===== config.mk =====
export PLATFORM = asap7
export DESIGN_NAME = neg_pulse_gen_flat
export DESIGN_NICKNAME = d
export VERILOG_FILES = /design/src/rtl/synth_pulse_pkg.sv /design/src/rtl/neg_pulse_gen_if.sv /design/src/rtl/neg_pulse_gen_sat_counter.sv /design/src/rtl/neg_pulse_gen.sv /design/src/flat_wrapper.sv
export SDC_FILE = /design/constraint.sdc
export NUM_CORES = 1
export LEC_CHECK = 0
export BUFFER_PORTS_ARGS = -buffer_cell BUFx2_ASAP7_75t_R
export CORE_AREA = 1.5 1.5 6.7 7.9
export CORNER = TC
export DETAILED_ROUTE_END_ITERATION = 16
export DIE_AREA = 0 0 8.2 9.4
export PLACE_DENSITY = 0.8
export RECOVER_POWER = 100
export SYNTH_ARGS = -nofsm -noshare
export SYNTH_HDL_FRONTEND = slang
export SYNTH_SLANG_ARGS = --single-unit
export TNS_END_PERCENT = 1

===== constraint.sdc =====
# times in ps, capacitances in fF
create_clock -name clk -period 230 [get_ports clk]
set_input_delay 46 -clock clk [delete_from_list [all_inputs] [get_ports clk]]
set_output_delay 46 -clock clk [all_outputs]
set_load 1 [all_outputs]

===== src/rtl/synth_pulse_pkg.sv =====
// Shared definitions for the synthesizer pulse blocks: strobe FSM states and
// default timing constants also used by the edge-detector benches.
package synth_pulse_pkg;

    typedef enum logic [1:0] {
        IDLE    = 2'b00,
        ACTIVE  = 2'b01,
        RECOVER = 2'b10
    } pulse_state_e;

    localparam int DEF_PULSE_LEN = 4;
    localparam int DEF_GAP_LEN   = 2;
    localparam int DEF_CNT_W     = 8;

    // A zero-length strobe would produce no falling edge, so it is stretched to one cycle.
    function automatic int effPulseLen(input int len);
        return (len < 1) ? 1 : len;
    endfunction

endpackage


===== src/rtl/neg_pulse_gen_if.sv =====
// Trigger/strobe bundle between a pulse requester (master) and neg_pulse_gen (slave).
interface neg_pulse_gen_if
    import synth_pulse_pkg::*;
#(
    parameter int CNT_W = DEF_CNT_W
);
    logic             trig;
    logic             wn;
    logic             busy;
    logic             done;
    logic [CNT_W-1:0] drop_cnt;

    modport master (output trig, input wn, input busy, input done, input drop_cnt);
    modport slave  (input trig, output wn, output busy, output done, output drop_cnt);

endinterface


===== src/rtl/neg_pulse_gen_sat_counter.sv =====
// Saturating up-counter with synchronous clear; holds at all-ones.
module sat_counter #(
    parameter int W = 8
) (
    input  logic         clk_i,
    input  logic         clr_i,
    input  logic         inc_i,
    output logic [W-1:0] cnt_o
);
    logic [W-1:0] cnt_q;
    logic [W-1:0] cnt_d;

    always_comb begin
        cnt_d = cnt_q;
        if (inc_i && (cnt_q != {W{1'b1}})) begin
            cnt_d = cnt_q + W'(1);
        end
    end

    always_ff @(posedge clk_i) begin
        if (clr_i) begin
            cnt_q <= '0;
        end else begin
            cnt_q <= cnt_d;
        end
    end

    assign cnt_o = cnt_q;

endmodule


===== src/rtl/neg_pulse_gen.sv =====
// Turns a one-cycle trigger into an active-low strobe of PULSE_LEN cycles
// followed by a GAP_LEN-cycle high recovery window; ignored triggers are counted.
module neg_pulse_gen
    import synth_pulse_pkg::*;
#(
    parameter int PULSE_LEN = DEF_PULSE_LEN,
    parameter int GAP_LEN   = DEF_GAP_LEN,
    parameter bit RETRIG    = 1'b0,
    parameter int CNT_W     = DEF_CNT_W
) (
    input logic            clk,
    input logic            rst,
    neg_pulse_gen_if.slave bus
);
    localparam logic [CNT_W-1:0] PLEN_C = CNT_W'(effPulseLen(PULSE_LEN));
    localparam logic [CNT_W-1:0] GAP_C  = CNT_W'(GAP_LEN);

    pulse_state_e     state_q;
    pulse_state_e     state_d;
    logic [CNT_W-1:0] cnt_q;
    logic [CNT_W-1:0] cnt_d;
    logic             wn_q;
    logic             wn_d;
    logic             busy_q;
    logic             busy_d;
    logic             done_q;
    logic             done_d;
    logic             dropInc;
    logic [CNT_W-1:0] dropCount;

    always_ff @(posedge clk) begin
        if (rst) begin
            state_q <= IDLE;
            cnt_q   <= '0;
            wn_q    <= 1'b1;
            busy_q  <= 1'b0;
            done_q  <= 1'b0;
        end else begin
            state_q <= state_d;
            cnt_q   <= cnt_d;
            wn_q    <= wn_d;
            busy_q  <= busy_d;
            done_q  <= done_d;
        end
    end

    // The counter holds the cycles remaining in the current phase, including this one.
    always_comb begin
        state_d = state_q;
        cnt_d   = cnt_q;
        dropInc = 1'b0;
        case (state_q)
            IDLE: begin
                if (bus.trig) begin
                    state_d = ACTIVE;
                    cnt_d   = PLEN_C;
                end
            end
            ACTIVE: begin
                if (bus.trig && RETRIG) begin
                    cnt_d = PLEN_C;
                end else begin
                    dropInc = bus.trig;
                    if (cnt_q <= CNT_W'(1)) begin
                        if (GAP_LEN == 0) begin
                            state_d = IDLE;
                            cnt_d   = '0;
                        end else begin
                            state_d = RECOVER;
                            cnt_d   = GAP_C;
                        end
                    end else begin
                        cnt_d = cnt_q - CNT_W'(1);
                    end
                end
            end
            RECOVER: begin
                dropInc = bus.trig;
                if (cnt_q <= CNT_W'(1)) begin
                    state_d = IDLE;
                    cnt_d   = '0;
                end else begin
                    cnt_d = cnt_q - CNT_W'(1);
                end
            end
            default: begin
                state_d = IDLE;
                cnt_d   = '0;
            end
        endcase
    end

    // Outputs are decoded from the next state so they register alongside it.
    always_comb begin
        wn_d   = (state_d != ACTIVE);
        busy_d = (state_d != IDLE);
        done_d = (state_d == IDLE) && ((state_q == ACTIVE) || (state_q == RECOVER));
    end

    sat_counter #(
        .W(CNT_W)
    ) u_drop_cnt (
        .clk_i(clk),
        .clr_i(rst),
        .inc_i(dropInc),
        .cnt_o(dropCount)
    );

    assign bus.wn       = wn_q;
    assign bus.busy     = busy_q;
    assign bus.done     = done_q;
    assign bus.drop_cnt = dropCount;

endmodule


===== src/flat_wrapper.sv =====
// flat-port wrapper written by rule: the top's interface ports become plain ports
module neg_pulse_gen_flat import synth_pulse_pkg::*;
#(
    parameter int PULSE_LEN = DEF_PULSE_LEN,
    parameter int GAP_LEN   = DEF_GAP_LEN,
    parameter bit RETRIG    = 1'b0,
    parameter int CNT_W     = DEF_CNT_W
)
  (clk, rst, bus_trig, bus_wn, bus_busy, bus_done, bus_drop_cnt);
  neg_pulse_gen_if #(.CNT_W(CNT_W)) bus_i ();
  input logic clk;
  input logic rst;
  input wire logic [$bits(bus_i.trig)-1:0] bus_trig;
  output wire logic [$bits(bus_i.wn)-1:0] bus_wn;
  output wire logic [$bits(bus_i.busy)-1:0] bus_busy;
  output wire logic [$bits(bus_i.done)-1:0] bus_done;
  output wire logic [$bits(bus_i.drop_cnt)-1:0] bus_drop_cnt;
  assign bus_i.trig = bus_trig;
  assign bus_wn = bus_i.wn;
  assign bus_busy = bus_i.busy;
  assign bus_done = bus_i.done;
  assign bus_drop_cnt = bus_i.drop_cnt;
  neg_pulse_gen #(.PULSE_LEN(PULSE_LEN), .GAP_LEN(GAP_LEN), .RETRIG(RETRIG), .CNT_W(CNT_W)) u_core (.clk(clk), .rst(rst), .bus(bus_i));
endmodule

Word-level counts from Yosys, hierarchy flattened:

Index checks and enable logic that the tools add are counted.

* output and inout port bits: 11
* register bits: 21
* bits of input ports: 3
* logic and storage cells: 30

* equal/unequal tests: 5
* $add $sub $neg: 2
* muxes and demuxes: 9
* magnitude comparators: 1
* reduce and logical (&&, ||, !) cells: 7

Operators with widths (number)
* 8-bit 2-to-1 mux: 3
* 8-bit one-hot mux with 3 select lines: 1
* 8-bit by 1-bit adder with 8-bit output (second input constant): 1
* 8-bit by 1-bit less-or-equal comparator with 1-bit output (second input constant): 1
* 8-bit inequality test (second input constant): 1
* 8-bit by 1-bit subtractor with 8-bit output (second input constant): 1
* 2-bit 2-to-1 mux: 3
* 2-bit one-hot mux with 3 select lines: 1
* 2-bit zero test: 2
* 2-bit by 1-bit equality test with 1-bit output (second input constant): 1
* 2-bit equality test (second input constant): 1
* 1-bit logical AND: 2
* 2-bit by 1-bit inequality test with 1-bit output (second input constant): 1
* 2-bit inequality test (second input constant): 1
* 2-bit nonzero test: 1
* 2-bit OR reduction: 1
* 1-bit logical OR: 1
* 1-bit 2-to-1 mux: 1

Logic depth before layout (Yosys ltp):

Gate-level depths: netlist (run 1).

* word-level depth: 5
* mapped depth: 5
* depth with buffers taken out: 4

Modules after synthesis:

A second synthesis (run 1) with hierarchy kept.

* cells, all modules: 116
* area total of the unflattened synthesis: 15.353 um2

Modules (own cells, without submodules)
* neg_pulse_gen: times used 1, cells an instance 71, seq. area each 3.791 um2, area an instance 9.769 um2
* sat_counter: times used 1, cells an instance 45, seq. area each 2.333 um2, area an instance 5.584 um2

Worst setup path before layout (run 1):

No wires, ideal clock.

* kind: register to register
* start: register u_core.u_drop_cnt.cnt_q[1] (netlist: u_core.u_drop_cnt.cnt_o[1])
* end: register u_core.u_drop_cnt.cnt_q[3] (netlist: u_core.u_drop_cnt.cnt_o[3])
* required time: 209.8 ps
* period minus slack after synthesis: 242.2 ps
* stages on the path, launching flop included: 6
* buffers on the path: 1
* setup slack: -12.2 ps
* arrival: 222.0 ps
* setup time: 20.2 ps
* path through: DFFHQNx1 > OR4x1 > OR5x1 > BUFx6f > NAND3x2 > AND3x2

* longest elaborated chain between the ends: 2
* elaborated cells between the ends (all ways): 3
* classes of those cells: add/sub: 1; eq/ne: 1; reduce/logical: 1

Ends and longest elaborated chain
* start: declaration: RTL line neg_pulse_gen_sat_counter.sv:10 `logic [W-1:0] cnt_q;`
* start signal: assignment: RTL line neg_pulse_gen_sat_counter.sv:24 `cnt_q <= cnt_d;`
* parallel branches: the longest is 2 deep, another holds 8-bit by 1-bit adder with 8-bit output

Several ways; the timed one is not identified.
A chain may end at the register's enable or synchronous reset.

Worst setup path after layout (run 1):

* start: register u_core.u_drop_cnt.cnt_q[3] (netlist: u_core.u_drop_cnt.cnt_o[3])
* end: register u_core.u_drop_cnt.cnt_q[3] (netlist: u_core.u_drop_cnt.cnt_o[3])

The elaborated chain is that of the path after synthesis.

==> impl_metrics.ini, run 1 <==
[cts]
cts_setup_buffers = 0
cts_tree = done
postCtsHoldBufs = 0
clock_path_buffers = 2
h-tree-depth = 1
clk_latency_ps = 47
ctsResizeCount = 0
clk_pin_slew_ps = 35
ctsRootBufferMaster = BUFx2
clock-sinks = 21
numCtsBuffers = 3

[power]
leakage_nw = 17.3
powerDensity_mw_per_mm2 = 28600
ir_drop_mv = 11.5

[die]
fp.dieW_um = 8.20
pin_count = 14
die_h_um = 9.40
start_util = 0.494
std_cell_rows = 23
fp.dieArea_um2 = 77.1
coreArea_um2 = 32.2

[drt]
wl_per_cell_um = 1.40
firstDrtPassIters = 2
vias_per_cell = 5.88
drtIter0Drc = 12
drt-total-wl_um = 276
drc = 0
drt.antenna.violating_nets = 0
num_vias = 1158

[timing]
tns_ps = 0
setup_slack_ps = 0.775
tightest_slew_ps = 71.3
drv_slew = 0
slew_headroom = 0.777
clock.fmax_mhz = 4360
min_period_over_period = 0.997
setup_violations = 0
rsz0062_at_grt = true
finalClockSkew_ps = 3.81
period_needed_ps = 229
hold_violations = 0

[grt]
grt_pass1_wl_um = 476
grt_pass1_vias = 1108
grt_max_degree = 12
globalRouteOverflowTotal = 0
grt_use_total = 0.0473

[final_layout]
fill_cells = 175
area_growth_pct = 19.6
finalInstanceArea_um2 = 19.0
final_cell_mix = INVx1, BUFx2, DFFHQNx1
final_nets = 155
num_antenna_cells = 0
final_common_cell = INVx1
drive_gt1_frac = 0.358

[placement]
dp_slack_ps = -1.48
placed_area_um2 = 18.8
gp_congestion = 0.496
port_buffers = 13
dp_hpwl_um = 220

[worst_setup_path]
critPathTopFamily = simple AND/OR/NAND/NOR gates
slowest_delay_ps = 59
crit_arrival_ps = 268
cp_max_fo = 8
slowest_stage = DFFHQNx1
crit_required_ps = 269
critical_path_buf_inv_count = 1
rr_startpoint = u_core.u_drop_cnt.cnt_o[3]$_SDFFE_PP0P_
critical_path_class = flip-flop to flip-flop
crit_path_start = u_core.u_drop_cnt.cnt_o[3]$_SDFFE_PP0P_
critPathCaptureType = flip-flop
crit_path_start_kind = flip-flop
cp_cell_sequence = OR4x1, OR5x1, BUFx6f, NAND3x2, AND3x2

[logic_synthesis]
netlist_area_um2 = 15.9
synth.distinct_cells = 25
syn_nets = 131
syn_avg_cell_area_um2 = 0.124
yosysSeqAreaShare = 0.385
ys_ff_latch = 21
yosys_warnings = 1
netlist_instances = 128

[worst_hold_path]
min_path_type = input pin to flip-flop
worstHoldStart = rst

[run]
maxCapViolCount = 0

[run_status]
status = finished clean
power by group:
part           switching [W]  internal [W]
clock network      0.0000323     0.0000178
registers          0.0000218      0.000161
logic               0.000153      0.000157
total               0.000208      0.000336
final cells by class:
type                    count  area (µm²)  area share
well taps                  46        1.34      0.0705
flip-flops and latches     21        6.12       0.322
inverters                  23        1.01      0.0529
clock buffers               4       0.292      0.0153
repair buffers             25        2.00       0.105
multi-input cells          78        8.27       0.434
state kept, by name, indices dropped and copies added, names as in the netlist:
register,flops
u_core.cnt_q,8
u_core.u_drop_cnt.cnt_o,8
u_core.state_q,2
u_core.bus.busy,1
u_core.bus.done,1
u_core.bus.wn,1
through the flow:
step                instances  total power [W]  hold slack [ps]   util
CTS                       197         0.000550             16.2  0.593
finish                    197         0.000544             15.9  0.591
global placement          193         0.000499             53.0  0.584
floorplan                 128         0.000444             51.3      -
global route              197         0.000565             13.7  0.591
detailed placement        193         0.000503             53.3  0.584
path summary, 6_finish.rpt:
| kind | endpoint | slack, ps | cells past startpoint |
|---|---|---|---|
| worst max-delay path | u_core.u_drop_cnt.cnt_o[3]$_SDFFE_PP0P_ | 0.8 | 5 |
| worst min-delay path | u_core.cnt_q[2]$_SDFFE_PP0P_ | 16 | 2 |
| worst max register to register | u_core.u_drop_cnt.cnt_o[3]$_SDFFE_PP0P_ | 0.8 | 5 |
| worst min register to register | u_core.cnt_q[7]$_SDFFE_PP0P_ | 52 | 1 |
kinds of logic after synthesis:
| family | after synthesis | share of synthesized area |
|---|---|---|
| buffers and inverters | 29 | 0.0953 |
| flip-flops | 21 | 0.385 |
| AO/OA/AOI/OAI | 34 | 0.228 |
| AND/OR/NAND/NOR | 39 | 0.241 |
| XOR/XNOR | 5 | 0.0504 |
Yosys cell counts:
cell type	instances	area, µm²
INVx1	23	1.01
AND5x1	1	0.117
XNOR2x2	2	0.321
XOR2x2	3	0.481
BUFx6f	1	0.146
NAND2x1	6	0.525
AND3x1	8	0.700
OR4x1	2	0.204
AOI21x1	3	0.350
OR5x1	2	0.233
NOR2x1	5	0.437
NAND3x2	1	0.292
OR3x1	4	0.350
AND4x1	3	0.306
AO32x1	1	0.117
AO21x1	14	1.22
AND3x2	4	0.408
OA211x2	4	0.467
OAI22x1	2	0.292
OA21x2	7	0.714
DFFHQNx1	21	6.12
BUFx2	5	0.365
AO211x2	1	0.233
AND2x2	3	0.262
OAI21x1	2	0.233
layer usage:
metal  track usage  vias to the layer above  part of all wire  wire, µm
M1               -                      478                 -         -
M2          0.0886                      606              0.35        97
M3           0.104                       63              0.53       147
M4          0.0143                       11             0.080        22
M5          0.0214                        0             0.033         9
M6               0                        0                 0         0
M7               0                        -                 0         0
Power figures use the tool's default switching activity.
==> run 2: changes to the inputs <==
--- a/config.mk
+++ b/config.mk
@@ -12,6 +12,7 @@
 export DIE_AREA = 0 0 8.2 9.4
 export PLACE_DENSITY = 0.8
 export RECOVER_POWER = 100
+export SETUP_SLACK_MARGIN = 30.0
 export SYNTH_ARGS = -nofsm -noshare
 export SYNTH_HDL_FRONTEND = slang
 export SYNTH_SLANG_ARGS = --single-unit
==> run 2 against run 1 <==
Effect of this change: clock skew decreased by 0.052 ps; clock-buffer cell count did not move; final cell count unchanged; via count rose by 0.78%; non-clock buffer count unchanged; critical endpoint unchanged; largest cell class unchanged; highest routed layer unchanged.
==> impl_metrics.ini, run 2 (same netlist as run 1, synthesis figures left out) <==
[worst_setup_path]
crit_required_ps = 269
reg2reg_slack_ps = 0.7
rr_worst_depth = 5
r2r-end = u_core.u_drop_cnt.cnt_o[3]$_SDFFE_PP0P_
critical_path_class = flip-flop to flip-flop
critPathCaptureType = flip-flop
cp_max_fo = 8
crit_arrival_ps = 268
crit_path_start = u_core.u_drop_cnt.cnt_o[3]$_SDFFE_PP0P_
rr_startpoint = u_core.u_drop_cnt.cnt_o[3]$_SDFFE_PP0P_
crit_path_start_kind = flip-flop

[timing]
rsz0062_at_grt = true
clock.fmax_mhz = 4360
setup_violations = 0
drv_slew = 0
slew_headroom = 0.778
hold_violations = 0
tightest_slew_ps = 70.9
finalClockSkew_ps = 3.75
period_needed_ps = 229
setup_slack_ps = 0.712
min_period_over_period = 0.997

[cts]
h-tree-depth = 1
clk_pin_slew_ps = 35
clock-sinks = 21
cts_setup_buffers = 0
clk_latency_ps = 47
clock_path_buffers = 2
numCtsBuffers = 3
cts_tree = done
ctsRootBufferMaster = BUFx2

[grt]
grt_use_total = 0.0473
grt_pass1_wl_um = 476
grt_max_degree = 12
globalRouteOverflowTotal = 0
grt_pass1_vias = 1108

[power]
leakage_nw = 17.9
ir_drop_mv = 11.6
powerDensity_mw_per_mm2 = 28900
p_comb_frac = 0.580
power.share.clock = 0.090
power_w = 0.000555
power.share.sequential = 0.330
swShare = 0.384
switchingPower_w = 0.000213
p_int_w = 0.000342

[die]
pin_count = 14
start_util = 0.494
std_cell_rows = 23
coreArea_um2 = 32.2
fp.dieW_um = 8.20
die_h_um = 9.40
fp.dieArea_um2 = 77.1

[drt]
drt-total-wl_um = 281
num_vias = 1167
wl_m4_um = 15
wl_per_cell_um = 1.43
wl_m3_um = 152
vias_per_cell = 5.92
drc = 0
firstDrtPassIters = 3
wl_m2_um = 103
drt.antenna.violating_nets = 0
drtIter0Drc = 11

[final_layout]
final_nets = 155
area_growth_pct = 21.0
num_antenna_cells = 0
final_common_cell = DFFHQNx1
final_cell_mix = DFFHQNx1, INVx1, BUFx2
drive_gt1_frac = 0.391

[worst_hold_path]
min_path_cells = 2
hold_path_end = u_core.cnt_q[2]$_SDFFE_PP0P_
worstHoldStart = rst
min_path_type = input pin to flip-flop

[placement]
dp_slack_ps = -1.48
gp_congestion = 0.496
port_buffers = 13
dp_hpwl_um = 220

[run_status]
status = finished clean

[run]
maxCapViolCount = 0
run 2: power groups by stage:
stage	clock (W)	sequential (W)	combinational, W
final	0.0000502	0.000183	0.000322
after global routing	0.0000539	0.000185	0.000338
after CTS	0.0000507	0.000183	0.000316
after detailed placement	0	0.000189	0.000314
after global placement	0	0.000188	0.000311
after floorplan	0	0.000196	0.000248
run 2: layer usage:
metal  part of all wire  GRT usage  vias to the layer above
M4                0.053     0.0143                       11
M2                 0.37     0.0886                      635
M1                    -          -                      478
M6                    0          0                        0
M5                0.032     0.0214                        0
M3                 0.54      0.104                       43
M7                    0          0                        -
run 2: per-stage QoR:
step | cells | util | cell area [µm²] | TNS (ps) | hold WS [ps]
floorplan | 128 | - | 15.9 | -30.0 | 51.3
global placement | 193 | 0.584 | 18.8 | 0 | 53.0
detailed placement | 193 | 0.584 | 18.8 | -2.73 | 53.3
CTS | 197 | 0.593 | 19.1 | 0 | 16.2
global route | 197 | 0.598 | 19.2 | -23.8 | 13.8
finish | 197 | 0.598 | 19.2 | 0 | 16.2
run 2: worst max path at each step:
stage / endpoint / cells after the start
6_report: u_core.u_drop_cnt.cnt_o[3]$_SDFFE_PP0P_ / 5
5_1_grt: u_core.u_drop_cnt.cnt_o[2]$_SDFFE_PP0P_ / 5
4_1_cts: u_core.u_drop_cnt.cnt_o[3]$_SDFFE_PP0P_ / 5
3_5_place_dp: u_core.u_drop_cnt.cnt_o[3]$_SDFFE_PP0P_ / 5
3_3_place_gp: u_core.u_drop_cnt.cnt_o[3]$_SDFFE_PP0P_ / 5
2_1_floorplan: u_core.u_drop_cnt.cnt_o[3]$_SDFFE_PP0P_ / 5
run 2: cell type report:
type,instances,area (µm²)
Inverter,23,1.06
Fill cell,178,12.9
Clock buffer,4,0.292
Tap cell,46,1.34
Sequential cell,21,6.12
Timing Repair Buffer,25,2.08
Multi-Input combinational cell,78,8.34
run 2: critical path: stages (launching register included):
cell and delay [ps]:
DFFHQNx1 59, OR4x1 44, OR5x1 49, BUFx6f 25, NAND3x2 13, AND3x2 29
run 2: timing repair:
action,CTS,global route
endpoints found under the setup margin,25,27
pin swaps,0,17
resized for setup,0,14
hold buffers,0,0
==> run 3: changes to the inputs <==
--- a/config.mk
+++ b/config.mk
@@ -10,6 +10,7 @@
 export CORNER = TC
 export DETAILED_ROUTE_END_ITERATION = 16
 export DIE_AREA = 0 0 8.2 9.4
+export GPL_TIMING_DRIVEN = 0
 export PLACE_DENSITY = 0.8
 export RECOVER_POWER = 100
 export SETUP_SLACK_MARGIN = 30.0
==> run 3 against run 2 <==
Effect of this change: the run now ends with negative setup slack unresolved; clock power up 30%; maximum frequency down 3.0%; final cell count down 2.0%; non-clock buffer count down 4; design area up 0.53%; total power up 3.0%; first-iteration DRC count up 91%; die area unchanged; core utilization up 0.32 points; routed wire length down 0.36%; hold slack worse by 0.57 ps; combinational power down 3%; critical endpoint unchanged; largest cell class unchanged.
==> impl_metrics.ini, run 3 (same netlist as run 1, synthesis figures left out) <==
[drt]
vias_per_cell = 5.97
drt-total-wl_um = 280
wl_per_cell_um = 1.45
drt.antenna.violating_nets = 0
drc = 0
firstDrtPassIters = 2
num_vias = 1153
drtIter0Drc = 21

[placement]
placed_area_um2 = 18.1
gp_congestion = 0.492
dp_hpwl_um = 207
port_buffers = 12

[timing]
finalClockSkew_ps = 4.88
period_needed_ps = 236
drv_slew = 0
rsz0062_at_grt = true
fin_hold_ws_ps = 15.6
clock.fmax_mhz = 4230
slew_headroom = 0.812
tns_ps = -25.8
min_period_over_period = 1.03
setup_slack_ps = -6.46
hold_violations = 0
tightest_slew_ps = 60.1
setup_violations = 5

[run_status]
violations = negative setup slack
status = finished with violations

[final_layout]
finalInstanceArea_um2 = 19.3
final_common_cell = DFFHQNx1
num_antenna_cells = 0
final_cell_mix = DFFHQNx1, INVx1, BUFx2
final_nets = 151
fin_util = 0.601
drive_gt1_frac = 0.388
area_growth_pct = 21.6

[grt]
globalRouteOverflowTotal = 0
grt_use_total = 0.0470
grt_pass1_wl_um = 481
grt_max_degree = 13
grt_pass1_vias = 1140

[die]
die_h_um = 9.40
fp.dieW_um = 8.20
std_cell_rows = 23
fp.dieArea_um2 = 77.1
coreArea_um2 = 32.2
start_util = 0.494
pin_count = 14

[worst_hold_path]
min_path_cells = 2
min_path_type = input pin to flip-flop
worstHoldStart = rst

[cts]
postCtsHoldBufs = 0
cts_tree = done
clk_latency_ps = 48
clock-sinks = 21
ctsRootBufferMaster = BUFx2
h-tree-depth = 1
numCtsBuffers = 3
clk_pin_slew_ps = 38
clock_path_buffers = 2

[power]
powerDensity_mw_per_mm2 = 29600
ir_drop_mv = 11.3
leakage_nw = 17.7

[worst_setup_path]
rr_worst_depth = 5
critPathCaptureType = flip-flop
rr_startpoint = u_core.u_drop_cnt.cnt_o[3]$_SDFFE_PP0P_
crit_arrival_ps = 277
crit_path_start = u_core.u_drop_cnt.cnt_o[3]$_SDFFE_PP0P_
critical_path_class = flip-flop to flip-flop
crit_required_ps = 270
cp_max_fo = 8
crit_path_start_kind = flip-flop

[run]
maxCapViolCount = 0
==> run 3: layout make-up <==
class	count	area, µm²
clock buffer	4	0.423
sequential	21	6.12
tap	46	1.34
fill	160	12.8
multi-input combinational	78	8.57
inverter	23	1.08
timing repair buffer	15	1.28
buffer	6	0.525
==> run 3: power by group <==
group / switching (W) / total (W) / internal (W)
logic: 0.000150 / 0.000311 / 0.000161
clock network: 0.0000337 / 0.0000654 / 0.0000317
registers: 0.0000345 / 0.000196 / 0.000161
==> run 3: final timing paths <==
path	endpoint	slack, ps
worst max-delay path	u_core.u_drop_cnt.cnt_o[3]$_SDFFE_PP0P_	-6
worst min register to register	u_core.cnt_q[7]$_SDFFE_PP0P_	54
worst min-delay path	u_core.u_drop_cnt.cnt_o[7]$_SDFFE_PP0P_	16
worst max register to register	u_core.u_drop_cnt.cnt_o[3]$_SDFFE_PP0P_	-6
==> run 3: worst max-delay path: stages, from the launching register on <==
cell      delay (ps)
DFFHQNx1          60
OR4x1             50
OR5x1             47
BUFx6f            26
NAND3x2           13
AND3x2            30
==> run 3: timing repair <==
item,4_1_cts,5_1_grt
resized for setup,19,4
setup endpoints to repair,25,24
setup buffers,2,1
pin swaps,18,7
==> run 3: metrics by stage <==
step,power [W],cells,setup slack (ps)
floorplan,0.000444,128,-6.73
global placement,0.000472,186,-15.0
detailed placement,0.000475,186,-20.8
CTS,0.000568,192,-6.16
global route,0.000592,193,-13.4
finish,0.000572,193,-6.46
==> run 3: routing by layer <==
metal,up-vias,track usage,routed length [µm]
M1,471,-,-
M7,-,0,0
M2,621,0.0923,103
M4,13,0.0111,14
M6,0,0,0
M3,48,0.104,151
M5,0,0.0187,10
